<file path="config.mk">
export PLATFORM = ihp-sg13g2
export DESIGN_NAME = fft_bfly_sched
export DESIGN_NICKNAME = d
export VERILOG_FILES = /design/src/rtl/fft_pkg.sv /design/src/rtl/fft_wb_delay.sv /design/src/rtl/fft_bfly_sched.sv
export SDC_FILE = /design/constraint.sdc
export NUM_CORES = 1
export LEC_CHECK = 0
export BUFFER_PORTS_ARGS = -buffer_cell sg13g2_buf_4
export CAP_MARGIN = 20
export CORE_AREA = 35 35 155 122
export DETAILED_ROUTE_END_ITERATION = 8
export DIE_AREA = 0 0 190 157
export PLACE_DENSITY = 0.8
export SLEW_MARGIN = 20
export SYNTH_ARGS = -nofsm -noshare
export SYNTH_HDL_FRONTEND = slang
export SYNTH_SLANG_ARGS = --single-unit
</file>
<file path="constraint.sdc">
create_clock -name i_clk -period 1.2 [get_ports i_clk]
set_input_delay 0.36 -clock i_clk [delete_from_list [all_inputs] [get_ports i_clk]]
set_output_delay 0.36 -clock i_clk [all_outputs]
set_load 0.03 [all_outputs]
</file>
<file path="src/rtl/fft_pkg.sv">
// Shared FFT types: scheduler state encoding and the write-back delay-line entry.
// Address fields are sized for the largest supported transform (N_POINTS <= 2**FFT_MAX_AW).
package fft_pkg;

    localparam int FFT_MAX_AW = 16;

    typedef enum logic [1:0] {
        ST_IDLE  = 2'd0,
        ST_RUN   = 2'd1,
        ST_DRAIN = 2'd2,
        ST_DONE  = 2'd3
    } fft_sched_state_t;

    typedef struct packed {
        logic                  valid;
        logic [FFT_MAX_AW-1:0] addr_a;
        logic [FFT_MAX_AW-1:0] addr_b;
    } fft_wb_t;

endpackage

</file>
<file path="src/rtl/fft_wb_delay.sv">
// Write-back delay line: carries {valid, addr_a, addr_b} from issue to write-back.
// Latency BFLY_LAT cycles; no backpressure, one entry shifts per cycle; synchronous clear.
module fft_wb_delay
    import fft_pkg::*;
#(
    parameter int BFLY_LAT = 3
) (
    input  logic    i_clk,
    input  logic    i_clr,
    input  fft_wb_t i_wb,
    output fft_wb_t o_wb
);

    fft_wb_t r_pipe [BFLY_LAT];

    always_ff @(posedge i_clk) begin
        if (i_clr) begin
            for (int i = 0; i < BFLY_LAT; i++) begin
                r_pipe[i] <= '0;
            end
        end else begin
            r_pipe[0] <= i_wb;
            for (int i = 1; i < BFLY_LAT; i++) begin
                r_pipe[i] <= r_pipe[i-1];
            end
        end
    end

    assign o_wb = r_pipe[BFLY_LAT-1];

endmodule

</file>
<file path="src/rtl/fft_bfly_sched.sv">
// In-place radix-2 DIT FFT sequencer: one butterfly issue per cycle, write-back BFLY_LAT later.
// Latency L*(N/2+BFLY_LAT)+1 cycles start-to-done; no backpressure, datapath must accept every issue.
// Optional FFT_SCHED_IFFT_EN adds i_inverse (latched at start) and o_tw_conj.
module fft_bfly_sched
    import fft_pkg::*;
#(
    parameter  int N_POINTS = 64,
    parameter  int BFLY_LAT = 3,
    localparam int L        = $clog2(N_POINTS),
    localparam int AW       = L,
    localparam int SW       = $clog2(L)
) (
    input  logic          i_clk,
    input  logic          i_rst,
    input  logic          i_start,
`ifdef FFT_SCHED_IFFT_EN
    input  logic          i_inverse,
    output logic          o_tw_conj,
`endif
    output logic          o_busy,
    output logic          o_done,
    output logic [SW-1:0] o_stage,
    output logic          o_rd_en,
    output logic [AW-1:0] o_rd_addr_a,
    output logic [AW-1:0] o_rd_addr_b,
    output logic [AW-2:0] o_tw_idx,
    output logic          o_wr_en,
    output logic [AW-1:0] o_wr_addr_a,
    output logic [AW-1:0] o_wr_addr_b
);

    localparam int KW = L - 1;
    localparam int DW = $clog2(BFLY_LAT + 1);

    fft_sched_state_t r_state;
    logic [KW-1:0]    r_k;
    logic [SW-1:0]    r_stage;
    logic [DW-1:0]    r_drain;
    logic             r_busy;
    logic             r_done;
    logic             r_rd_en;
    logic [AW-1:0]    r_rd_addr_a;
    logic [AW-1:0]    r_rd_addr_b;
    logic [AW-2:0]    r_tw_idx;
`ifdef FFT_SCHED_IFFT_EN
    logic             r_tw_conj;
`endif

    logic [AW-1:0] w_k;
    logic [AW-1:0] w_half;
    logic [AW-1:0] w_pos;
    logic [AW-1:0] w_addr_a;
    logic [AW-1:0] w_addr_b;
    logic [AW-1:0] w_tw;
    logic          w_last_k;
    logic          w_last_stage;
    logic          w_last_drain;

    // Group base is k with its low s bits cleared and shifted up one: grp*2*half.
    always_comb begin
        w_k      = AW'(r_k);
        w_half   = AW'(1) << r_stage;
        w_pos    = w_k & (w_half - AW'(1));
        w_addr_a = (((w_k >> r_stage) << 1) << r_stage) | w_pos;
        w_addr_b = w_addr_a + w_half;
        w_tw     = w_pos << (AW'(L - 1) - AW'(r_stage));
    end

    assign w_last_k     = (r_k == KW'(N_POINTS / 2 - 1));
    assign w_last_stage = (r_stage == SW'(L - 1));
    assign w_last_drain = (r_drain == DW'(BFLY_LAT - 1));

    always_ff @(posedge i_clk) begin
        if (i_rst) begin
            r_state     <= ST_IDLE;
            r_k         <= '0;
            r_stage     <= '0;
            r_drain     <= '0;
            r_busy      <= 1'b0;
            r_done      <= 1'b0;
            r_rd_en     <= 1'b0;
            r_rd_addr_a <= '0;
            r_rd_addr_b <= '0;
            r_tw_idx    <= '0;
`ifdef FFT_SCHED_IFFT_EN
            r_tw_conj   <= 1'b0;
`endif
        end else begin
            r_done  <= 1'b0;
            r_rd_en <= 1'b0;
            case (r_state)
                ST_IDLE: begin
                    if (i_start) begin
                        r_state <= ST_RUN;
                        r_busy  <= 1'b1;
                        r_k     <= '0;
                        r_stage <= '0;
                        r_drain <= '0;
`ifdef FFT_SCHED_IFFT_EN
                        r_tw_conj <= i_inverse;
`endif
                    end
                end
                ST_RUN: begin
                    r_rd_en     <= 1'b1;
                    r_rd_addr_a <= w_addr_a;
                    r_rd_addr_b <= w_addr_b;
                    r_tw_idx    <= w_tw[AW-2:0];
                    r_k         <= r_k + KW'(1);
                    if (w_last_k) begin
                        r_k     <= '0;
                        r_drain <= '0;
                        r_state <= ST_DRAIN;
                    end
                end
                // Hold off the next stage until the last write-back of this one has issued.
                ST_DRAIN: begin
                    r_drain <= r_drain + DW'(1);
                    if (w_last_drain) begin
                        r_drain <= '0;
                        if (w_last_stage) begin
                            r_state <= ST_DONE;
                        end else begin
                            r_stage <= r_stage + SW'(1);
                            r_state <= ST_RUN;
                        end
                    end
                end
                ST_DONE: begin
                    r_done  <= 1'b1;
                    r_busy  <= 1'b0;
                    r_stage <= '0;
                    r_state <= ST_IDLE;
                end
                default: r_state <= ST_IDLE;
            endcase
        end
    end

    fft_wb_t w_wb_in;
    fft_wb_t w_wb_out;
    logic    w_unused;

    always_comb begin
        w_wb_in        = '0;
        w_wb_in.valid  = r_rd_en;
        w_wb_in.addr_a = FFT_MAX_AW'(r_rd_addr_a);
        w_wb_in.addr_b = FFT_MAX_AW'(r_rd_addr_b);
    end

    fft_wb_delay #(
        .BFLY_LAT (BFLY_LAT)
    ) u_wb_delay (
        .i_clk (i_clk),
        .i_clr (i_rst),
        .i_wb  (w_wb_in),
        .o_wb  (w_wb_out)
    );

    assign w_unused    = |{w_wb_out.addr_a >> AW, w_wb_out.addr_b >> AW};

    assign o_busy      = r_busy;
    assign o_done      = r_done;
    assign o_stage     = r_stage;
    assign o_rd_en     = r_rd_en;
    assign o_rd_addr_a = r_rd_addr_a;
    assign o_rd_addr_b = r_rd_addr_b;
    assign o_tw_idx    = r_tw_idx;
    assign o_wr_en     = w_wb_out.valid;
    assign o_wr_addr_a = AW'(w_wb_out.addr_a);
    assign o_wr_addr_b = AW'(w_wb_out.addr_b);
`ifdef FFT_SCHED_IFFT_EN
    assign o_tw_conj   = r_tw_conj;
`endif

endmodule

</file>
==> flow_metrics.py, run 1 <==
metrics = {
    "clock_network": {
        "cts_tree": "built",
        "cts_buffers": 17,
        "cts.clk_slew.worst_paths_ns": 0.03,
        "clkLatencyLatePin_ns": 0.33,
        "clockBufferDepth": 2,
        "hold_buffers": 0,
        "cts_sinks": 71,
        "cts.htree.levels": 4,
        "clockRootBuffer": "buf_4",
    },
    "floorplan": {
        "fp.dieArea_um2": 29800,
        "n_tap_cell": 0,
        "die_h_um": 157,
        "pin_count": 39,
        "fp.dieW_um": 190,
        "fp-row-count": 22,
        "start_util_pct": 56.2,
        "design.core.area_um2": 9940,
    },
    "sta": {
        "drv_fanout": 1,
        "rsz0062_at_grt": "no",
        "period_share_pct": 94.4,
        "skew_ns": 0.00278,
        "whs_ns": 0.181,
        "finalSetupViolations": 0,
        "slew-limit-headroom_pct": 87.8,
        "tightest_slew_ns": 0.305,
        "fmax_mhz": 883,
        "finalCriticalPeriod_ns": 1.13,
        "tns_ns": 0,
        "drv_slew": 0,
        "finalHoldViolCount": 0,
    },
    "global_route": {
        "antenna_found_initial": 0,
        "grt_usage_pct": 4.39,
        "grt_pass1_wl_um": 14600,
        "gr-total-overflow": 0,
        "grt_pass1_vias": 2223,
        "grt_max_degree": 17,
    },
    "setup_path": {
        "cpLargestDelayFamily": "flip-flops",
        "crit_type": "register to primary output",
        "start_kind": "register",
        "cp_num_buf_inv": 1,
        "required_ns": 0.84,
        "cpPeakStageDelay_ns": 0.27,
        "critical_path.cell_chain": "buf_4",
        "slowest_stage": "dfrbpq_1",
        "cp.depth": 1,
        "critPathArrivalTime_ns": 0.77,
        "path_max_fanout": 7,
        "ff2ff_path_depth": 5,
        "end_kind": "primary output",
    },
    "detailed_routing": {
        "ant_nets": 0,
        "drc": 0,
        "wl_um": 9600,
        "vias": 2245,
        "wl_per_cell_um": 22.2,
        "drt-initial-drc-count": 117,
        "dr.pass1.iters": 4,
        "vias_per_cell": 5.20,
    },
    "synthesis": {
        "synthDistinctLibCells": 28,
        "yosys-top-cells-count": "dfrbpq_1 (71), nor2b_1 (45), a21oi_1 (25), buf_1 (23), nor2_1 (23)",
        "syn-cell-area_um2": 5590,
        "synth_cells": 297,
        "synthFlopType": "dfrbpq_1",
        "yosys.area.top_type": "dfrbpq_1",
        "ys_seq_elements": 71,
        "syn_avg_cell_area_um2": 18.8,
        "ys_seq_area_share_pct": 62.2,
        "yosysTopAreaCellShare_pct": 62.2,
        "yosys_warnings": 2,
        "synth.most_common_cell": "dfrbpq_1",
        "synth_area_leaders": "dfrbpq_1 (62%), nor2b_1 (7.3%), a21oi_1 (4.1%)",
    },
    "power": {
        "swShare_pct": 15.7,
        "clkPwrFrac_pct": 31.9,
        "ir_drop_v": 0.0109,
        "powerDensity_nw_per_um2": 741,
        "cellLeakagePower_nw": 230,
        "p_int_mw": 4.40,
        "power_frac_comb_pct": 4.9,
        "sequentialPowerShare_pct": 63.2,
        "switchingPower_mw": 0.822,
    },
    "finish": {
        "drive_gt1_share_pct": 15.5,
        "multi_input_area_um2": 1720,
        "final-seq-area_um2": 3480,
        "diodes": 0,
        "n_fill_cell": 435,
        "utilization_pct": 70.9,
        "synthToLayoutAreaGrowth_pct": 26.1,
        "finalNetCount": 428,
    },
    "status": {
        "outcome": "finished, violations left",
        "violations": "max-fanout violations",
    },
    "place": {
        "io_buffers": 38,
        "place_congestion": 0.494,
        "dp_hpwl_um": 7280,
    },
    "min_path": {
        "hold_path_depth": 2,
        "hp-class": "primary input to register",
    },
    "job": {
        "drv_cap": 0,
    },
}
[layer usage]
metal   wire (um)  vias to the layer above  GRT usage (%)
Metal5          0                        -              0
Metal4        225                        0              0
Metal3       4420                       59           7.33
Metal2       4960                      953           10.6
Metal1          -                     1233              -
[logic make-up (layout without fill, tap and decap cells)]
logic type / after synthesis / in the layout / share of synthesized area, %
muxes: 5 / 5 / 1.62
other: 1 / 71 / 0.130
and+or+nand+nor: 111 / 111 / 17.4
DFF: 71 / 71 / 62.2
buffers and inverters: 43 / 108 / 6.88
AOI/OAI and AO/OA: 66 / 66 / 11.7
[metrics by stage]
step	total power [mW]	instance area, um^2	cells	worst slack (ns)
detailed placement	3.59	6590	406	0.163
CTS	5.26	7030	432	0.0355
global placement	3.58	6590	406	0.185
finish	5.22	7050	432	0.0677
global route	5.39	7050	432	0.00279
floorplan	3.49	6100	367	0.219
[what timing repair did]
action                                  in CTS  in global routing
resized for setup                            2                  1
endpoints found under the setup margin       1                  1
setup buffers                                0                  0
[worst register-to-register path: cells and delay by family (launching register included)]
kind	cells	stage delay [ns]
buffers and inverters	2	0.36
DFF	1	0.27
and+or+nand+nor	2	0.19
AOI/OAI and AO/OA	1	0.09
[worst paths after layout]
check,endpoint,slack [ns],start
hold / removal,u_wb_delay.r_pipe[0][19],0.18,i_rst
hold reg to reg,u_wb_delay.r_pipe[0][52],0.26,u_wb_delay.r_pipe[0][19]
setup / recovery,o_stage[0],0.07,o_stage[0]
setup reg to reg,o_rd_addr_a[0],0.15,o_stage[0]
[sequential cells by signal, indices dropped and copies added, names as in the netlist]
name and flops:
u_wb_delay.r_pipe 39, o_rd_addr_a 6, o_rd_addr_b 6, o_tw_idx 5
r_k 5, o_stage 3, r_drain 2, r_state 2
o_busy 1, o_done 1, o_rd_en 1
[cells in the final DEF (no fill, tap or decap)]
cell type and n:
tiehi 71, nand3b_1 1, o21ai_1 22, a22oi_1 12, or2_1 2, nor3_1 3
nand2b_2 1, and2_1 2, inv_1 18, nand2_1 11, nor2_1 23, nor2b_2 2
a21o_1 3, buf_8 18, buf_4 39, nand3_1 5, dfrbpq_2 1, a221oi_1 3
and2_2 1, nor4_1 1, dfrbpq_1 70, a21oi_2 1, a21oi_1 25, nor2b_1 45
buf_2 4, mux2_1 5, nand4_1 5, nand2b_1 9, buf_1 29
[power by group through the flow]
stage | clock network (mW) | logic, mW | registers [mW]
6_report | 1.67 | 0.258 | 3.30
5_1_grt | 1.80 | 0.283 | 3.30
4_1_cts | 1.70 | 0.256 | 3.30
3_5_place_dp | 0 | 0.255 | 3.33
3_3_place_gp | 0 | 0.252 | 3.33
2_1_floorplan | 0 | 0.137 | 3.35
[layout make-up]
cell class / instances / share of cell area, %
timing repair buffer: 73 / 12.0
clock buffer: 17 / 5.56
tie: 71 / 7.31
inverter: 9 / 0.695
sequential: 71 / 49.4
clock inverter: 9 / 0.695
multi-input combinational: 182 / 24.4
(Power assumes the default switching activity.)
==> run 2: changes to the inputs <==
- BUFFER_PORTS_ARGS: -buffer_cell sg13g2_buf_4 -> -buffer_cell sg13g2_buf_2
==> run 2 against run 1 <==
Effect of this change: the run still ends with max-fanout violations unresolved; global-route usage about the same; final cell count shrank 1.2%; worst setup slack improved by 0.0078 ns; highest routed layer unchanged; combinational power decreased by 10%; register-to-register slack worse by 0.05 ns; sequential cell count is the same; critical path type unchanged; first-iteration DRC count grew 29%; largest power group unchanged; sequential share of layout area increased by 1.9 points; sequential power barely moved; via count decreased by 0.13%; die area did not move.
==> flow_metrics.py, run 2 (synthesis gave the netlist of run 1 again) <==
metrics = {
    "setup_path": {
        "start_kind": "register",
        "end_kind": "primary output",
        "path_max_fanout": 7,
        "ff2ff_path_depth": 6,
        "crit_type": "register to primary output",
        "required_ns": 0.84,
        "critPathLaunch": "o_stage[1]",
        "timing.rr.start": "r_state[0]",
        "critPathArrivalTime_ns": 0.76,
    },
    "finish": {
        "drive_gt1_share_pct": 15.2,
        "utilization_pct": 68.3,
        "mostFrequentLayoutCell": "tiehi",
        "largest_register_ffs": 39,
        "fin_area_um2": 6790,
        "final_cell_mix": "tiehi (71), dfrbpq_1 (70), nor2b_1 (45)",
        "synthToLayoutAreaGrowth_pct": 21.6,
        "diodes": 0,
        "finalNetCount": 423,
        "top_register": "u_wb_delay.r_pipe",
    },
    "power": {
        "cellLeakagePower_nw": 238,
        "finalPower_mw": 5.21,
        "clkPwrFrac_pct": 32.2,
        "sequentialPowerShare_pct": 63.4,
        "switchingPower_mw": 0.830,
        "power_frac_comb_pct": 4.4,
        "ir_drop_v": 0.0113,
        "powerDensity_nw_per_um2": 767,
        "swShare_pct": 15.9,
        "p_int_mw": 4.38,
    },
    "detailed_routing": {
        "drt-initial-drc-count": 151,
        "vias": 2242,
        "wl_um": 9570,
        "dr.pass1.iters": 4,
        "drc": 0,
        "wl_per_cell_um": 22.4,
        "ant_nets": 0,
        "vias_per_cell": 5.25,
    },
    "clock_network": {
        "clkLatencyLatePin_ns": 0.33,
        "cts_setup_buffers": 0,
        "hold_buffers": 0,
        "cts_tree": "built",
        "cts_sinks": 71,
        "cts.htree.levels": 4,
        "cts_buffers": 17,
        "clockRootBuffer": "buf_4",
        "cts.clk_slew.worst_paths_ns": 0.03,
        "clockBufferDepth": 2,
    },
    "global_route": {
        "grt_usage_pct": 4.43,
        "gr-total-overflow": 0,
        "grt_pass1_vias": 2242,
        "antenna_found_initial": 0,
        "grt_max_degree": 17,
        "grt_pass1_wl_um": 14900,
    },
    "sta": {
        "finalSetupViolations": 0,
        "drv_slew": 0,
        "period_share_pct": 93.7,
        "tns_ns": 0,
        "whs_ns": 0.256,
        "finalCriticalPeriod_ns": 1.12,
        "tightest_slew_ns": 0.321,
        "finalHoldViolCount": 0,
        "rsz0062_at_grt": "no",
        "slew-limit-headroom_pct": 87.2,
        "drv_fanout": 1,
        "fmax_mhz": 889,
        "skew_ns": 0.00311,
    },
    "floorplan": {
        "pin_count": 39,
        "fp.dieArea_um2": 29800,
        "fp-row-count": 22,
        "fp.dieW_um": 190,
        "design.core.area_um2": 9940,
        "start_util_pct": 56.2,
        "die_h_um": 157,
        "n_tap_cell": 0,
    },
    "place": {
        "place_congestion": 0.495,
        "dp_hpwl_um": 7380,
        "placed_cell_area_um2": 6330,
        "io_buffers": 38,
    },
    "min_path": {
        "hp-class": "register to register",
        "hold_path_depth": 1,
        "hp-start": "u_wb_delay.r_pipe[0][5]",
    },
    "status": {
        "outcome": "finished, violations left",
        "violations": "max-fanout violations",
    },
    "job": {
        "drv_cap": 0,
    },
}
run 2: through the flow:
step | worst slack, ns | std cells
floorplan | 0.219 | 367
global placement | 0.134 | 401
detailed placement | 0.142 | 401
CTS | 0.0303 | 427
global route | 0.0164 | 427
finish | 0.0755 | 427
run 2: power groups by stage:
stage          clock [mW]  sequential, mW  combinational [mW]
6_report             1.68            3.30               0.231
4_1_cts              1.71            3.30               0.230
2_1_floorplan           0            3.35               0.137
3_5_place_dp            0            3.34               0.228
3_3_place_gp            0            3.33               0.225
5_1_grt              1.80            3.30               0.257
run 2: metal layers:
layer   vias to the layer above  wire, um  global-route usage, %
Metal5                        -         0                      0
Metal1                     1220         -                      -
Metal2                      948      4840                   10.7
Metal4                        0       385                      0
Metal3                       74      4340                   7.37
run 2: final cells by class:
type,instances,area (um^2)
fillers,458,3150
multi-input cells,182,1720
inverters,9,49.0
clock inverters,9,49.0
flip-flops and latches,71,3480
repair buffers,68,590
clock buffers,17,392
tie cells,71,515
run 2: path summary, 6_finish.rpt:
kind                                    to  slack, ns
hold / removal    u_wb_delay.r_pipe[0][38]       0.26
hold reg to reg   u_wb_delay.r_pipe[0][38]       0.26
setup / recovery                o_stage[1]       0.08
setup reg to reg                o_stage[1]       0.10
run 2: worst max-delay path, cell delays in order (launching register included):
cell and delay (ns):
dfrbpq_2 0.23, buf_8 0.10, buf_4 0.10
run 2: what timing repair did:
action,CTS,global route
gates resized for setup,2,2
setup endpoints to repair,1,1
hold endpoints to repair,0,0
==> run 3: changes to the inputs <==
- CELL_PAD_IN_SITES_DETAIL_PLACEMENT: unset -> 1
- CELL_PAD_IN_SITES_GLOBAL_PLACEMENT: unset -> 1
- CORE_AREA: 35 35 155 122 -> 35 35 167 131
- DIE_AREA: 0 0 190 157 -> 0 0 202 166
- PLACE_DENSITY: 0.8 -> unset
- PLACE_DENSITY_LB_ADDON: unset -> 0.1
==> run 3 against run 2 <==
Effect of this change: the run still ends with max-fanout violations unresolved; wire length grew 12%; core utilization shrank 11 points; via count shrank 1.8%; clock skew grew 0.0025 ns; global-route usage is essentially flat; critical path depth is the same; critical path type unchanged; critical endpoint is now o_stage[2]; largest power group unchanged.
==> flow_metrics.py, run 3 (synthesis gave the netlist of run 1 again) <==
metrics = {
    "setup_path": {
        "end_kind": "primary output",
        "critPathLaunch": "o_stage[2]",
        "cpPeakStageDelay_ns": 0.20,
        "timing.rr.start": "r_state[0]",
        "required_ns": 0.84,
        "critPathArrivalTime_ns": 0.78,
        "path_max_fanout": 7,
        "slowest_stage": "dfrbpq_1",
        "critical_path.cell_chain": "buf_2 > buf_4",
        "crit_type": "register to primary output",
        "start_kind": "register",
        "ff2ff_path_depth": 5,
    },
    "sta": {
        "drv_fanout": 1,
        "tns_ns": 0,
        "slew-limit-headroom_pct": 89.8,
        "finalSetupViolations": 0,
        "skew_ns": 0.00565,
        "finalCriticalPeriod_ns": 1.14,
        "fmax_mhz": 880,
        "drv_slew": 0,
        "finalHoldViolCount": 0,
        "period_share_pct": 94.7,
        "rsz0062_at_grt": "no",
        "setup_slack_ns": 0.0630,
        "tightest_slew_ns": 0.256,
    },
    "global_route": {
        "grt_max_degree": 17,
        "antenna_found_initial": 0,
        "grt_pass1_wl_um": 16900,
        "grt_pass1_vias": 2454,
        "gr-total-overflow": 0,
        "grt_usage_pct": 4.42,
    },
    "finish": {
        "n_fill_cell": 790,
        "fin_area_um2": 6840,
        "mostFrequentLayoutCell": "tiehi",
        "final_cell_mix": "tiehi (71), dfrbpq_1 (70), nor2b_1 (45)",
        "top_register": "u_wb_delay.r_pipe",
        "drive_gt1_share_pct": 14.9,
        "finalNetCount": 431,
        "diodes": 0,
        "multi_input_area_um2": 1720,
        "synthToLayoutAreaGrowth_pct": 22.3,
        "final-seq-area_um2": 3480,
        "largest_register_ffs": 39,
        "final_cells": 435,
    },
    "floorplan": {
        "start_util_pct": 46.8,
        "fp.dieW_um": 202,
        "die_h_um": 166,
        "design.core.area_um2": 11900,
        "pin_count": 39,
        "n_tap_cell": 0,
        "fp-row-count": 24,
        "fp.dieArea_um2": 33500,
    },
    "power": {
        "finalPower_mw": 5.23,
        "sequentialPowerShare_pct": 63.1,
        "switchingPower_mw": 0.849,
        "ir_drop_v": 0.00666,
        "clkPwrFrac_pct": 32.3,
        "swShare_pct": 16.2,
        "cellLeakagePower_nw": 313,
        "power_frac_comb_pct": 4.5,
        "p_int_mw": 4.38,
        "powerDensity_nw_per_um2": 765,
    },
    "min_path": {
        "hp-start": "i_rst",
        "hp-class": "primary input to register",
        "hold_path_depth": 2,
    },
    "detailed_routing": {
        "vias_per_cell": 5.06,
        "vias": 2202,
        "dr.pass1.iters": 4,
        "drc": 0,
        "ant_nets": 0,
        "wl_um": 10700,
        "wl_per_cell_um": 24.6,
        "drt-initial-drc-count": 135,
    },
    "place": {
        "io_buffers": 38,
        "place_ws_ns": 0.170,
        "dp_hpwl_um": 8170,
        "place_congestion": 0.493,
        "numPlacedInstances": 409,
        "placed_cell_area_um2": 6390,
    },
    "status": {
        "violations": "max-fanout violations",
        "outcome": "finished, violations left",
    },
    "clock_network": {
        "cts_tree": "built",
        "clockRootBuffer": "buf_4",
        "clkLatencyLatePin_ns": 0.33,
        "cts_buffers": 17,
        "cts_setup_buffers": 0,
        "cts_sinks": 71,
        "clockBufferDepth": 2,
        "cts.htree.levels": 4,
        "cts.clk_slew.worst_paths_ns": 0.03,
    },
    "job": {
        "drv_cap": 0,
    },
}
[run 3: final timing paths]
kind,endpoint,slack [ns]
min,o_rd_addr_a[0],0.19
max,o_stage[2],0.06
min reg2reg,u_wb_delay.r_pipe[0][70],0.26
max reg2reg,o_rd_addr_a[5],0.16
[run 3: layout make-up]
cell class | count | share of cell area (%)
sequential | 71 | 50.9
multi-input combinational | 182 | 25.1
timing repair buffer | 76 | 9.26
tie | 71 | 7.54
clock buffer | 17 | 5.73
clock inverter | 9 | 0.717
inverter | 9 | 0.717
[run 3: layer usage]
metal	wire, um	vias up	GRT usage, %
Metal5	0	-	0
Metal4	30	0	0
Metal3	4640	14	7.19
Metal2	6020	954	10.8
Metal1	-	1234	-
[run 3: repair_timing]
item / CTS / global route
cloned: 0 / 0
hold endpoints to repair: 0 / 0
setup endpoints to repair: 1 / 1
hold buffers: 0 / 0
resized for setup: 2 / 1
[run 3: worst max-delay path: cells and delay by family (launching register included)]
family	cells	cell delay [ns]
DFF	1	0.20
buffers and inverters	2	0.25
[run 3: power groups by stage]
stage          registers (mW)  clock network (mW)  logic, mW
6_report                 3.30                1.69      0.238
5_1_grt                  3.30                1.84      0.268
4_1_cts                  3.30                1.73      0.238
3_5_place_dp             3.33                   0      0.237
3_3_place_gp             3.33                   0      0.232
2_1_floorplan            3.35                   0      0.137
[run 3: stage by stage]
stage | hold WS [ns] | utilization (%)
2_1_floorplan | 0.246 | -
3_5_place_dp | 0.250 | 53.5
3_3_place_gp | 0.248 | 53.5
6_report | 0.187 | 57.3
4_1_cts | 0.176 | 57.3
5_1_grt | 0.170 | 57.3
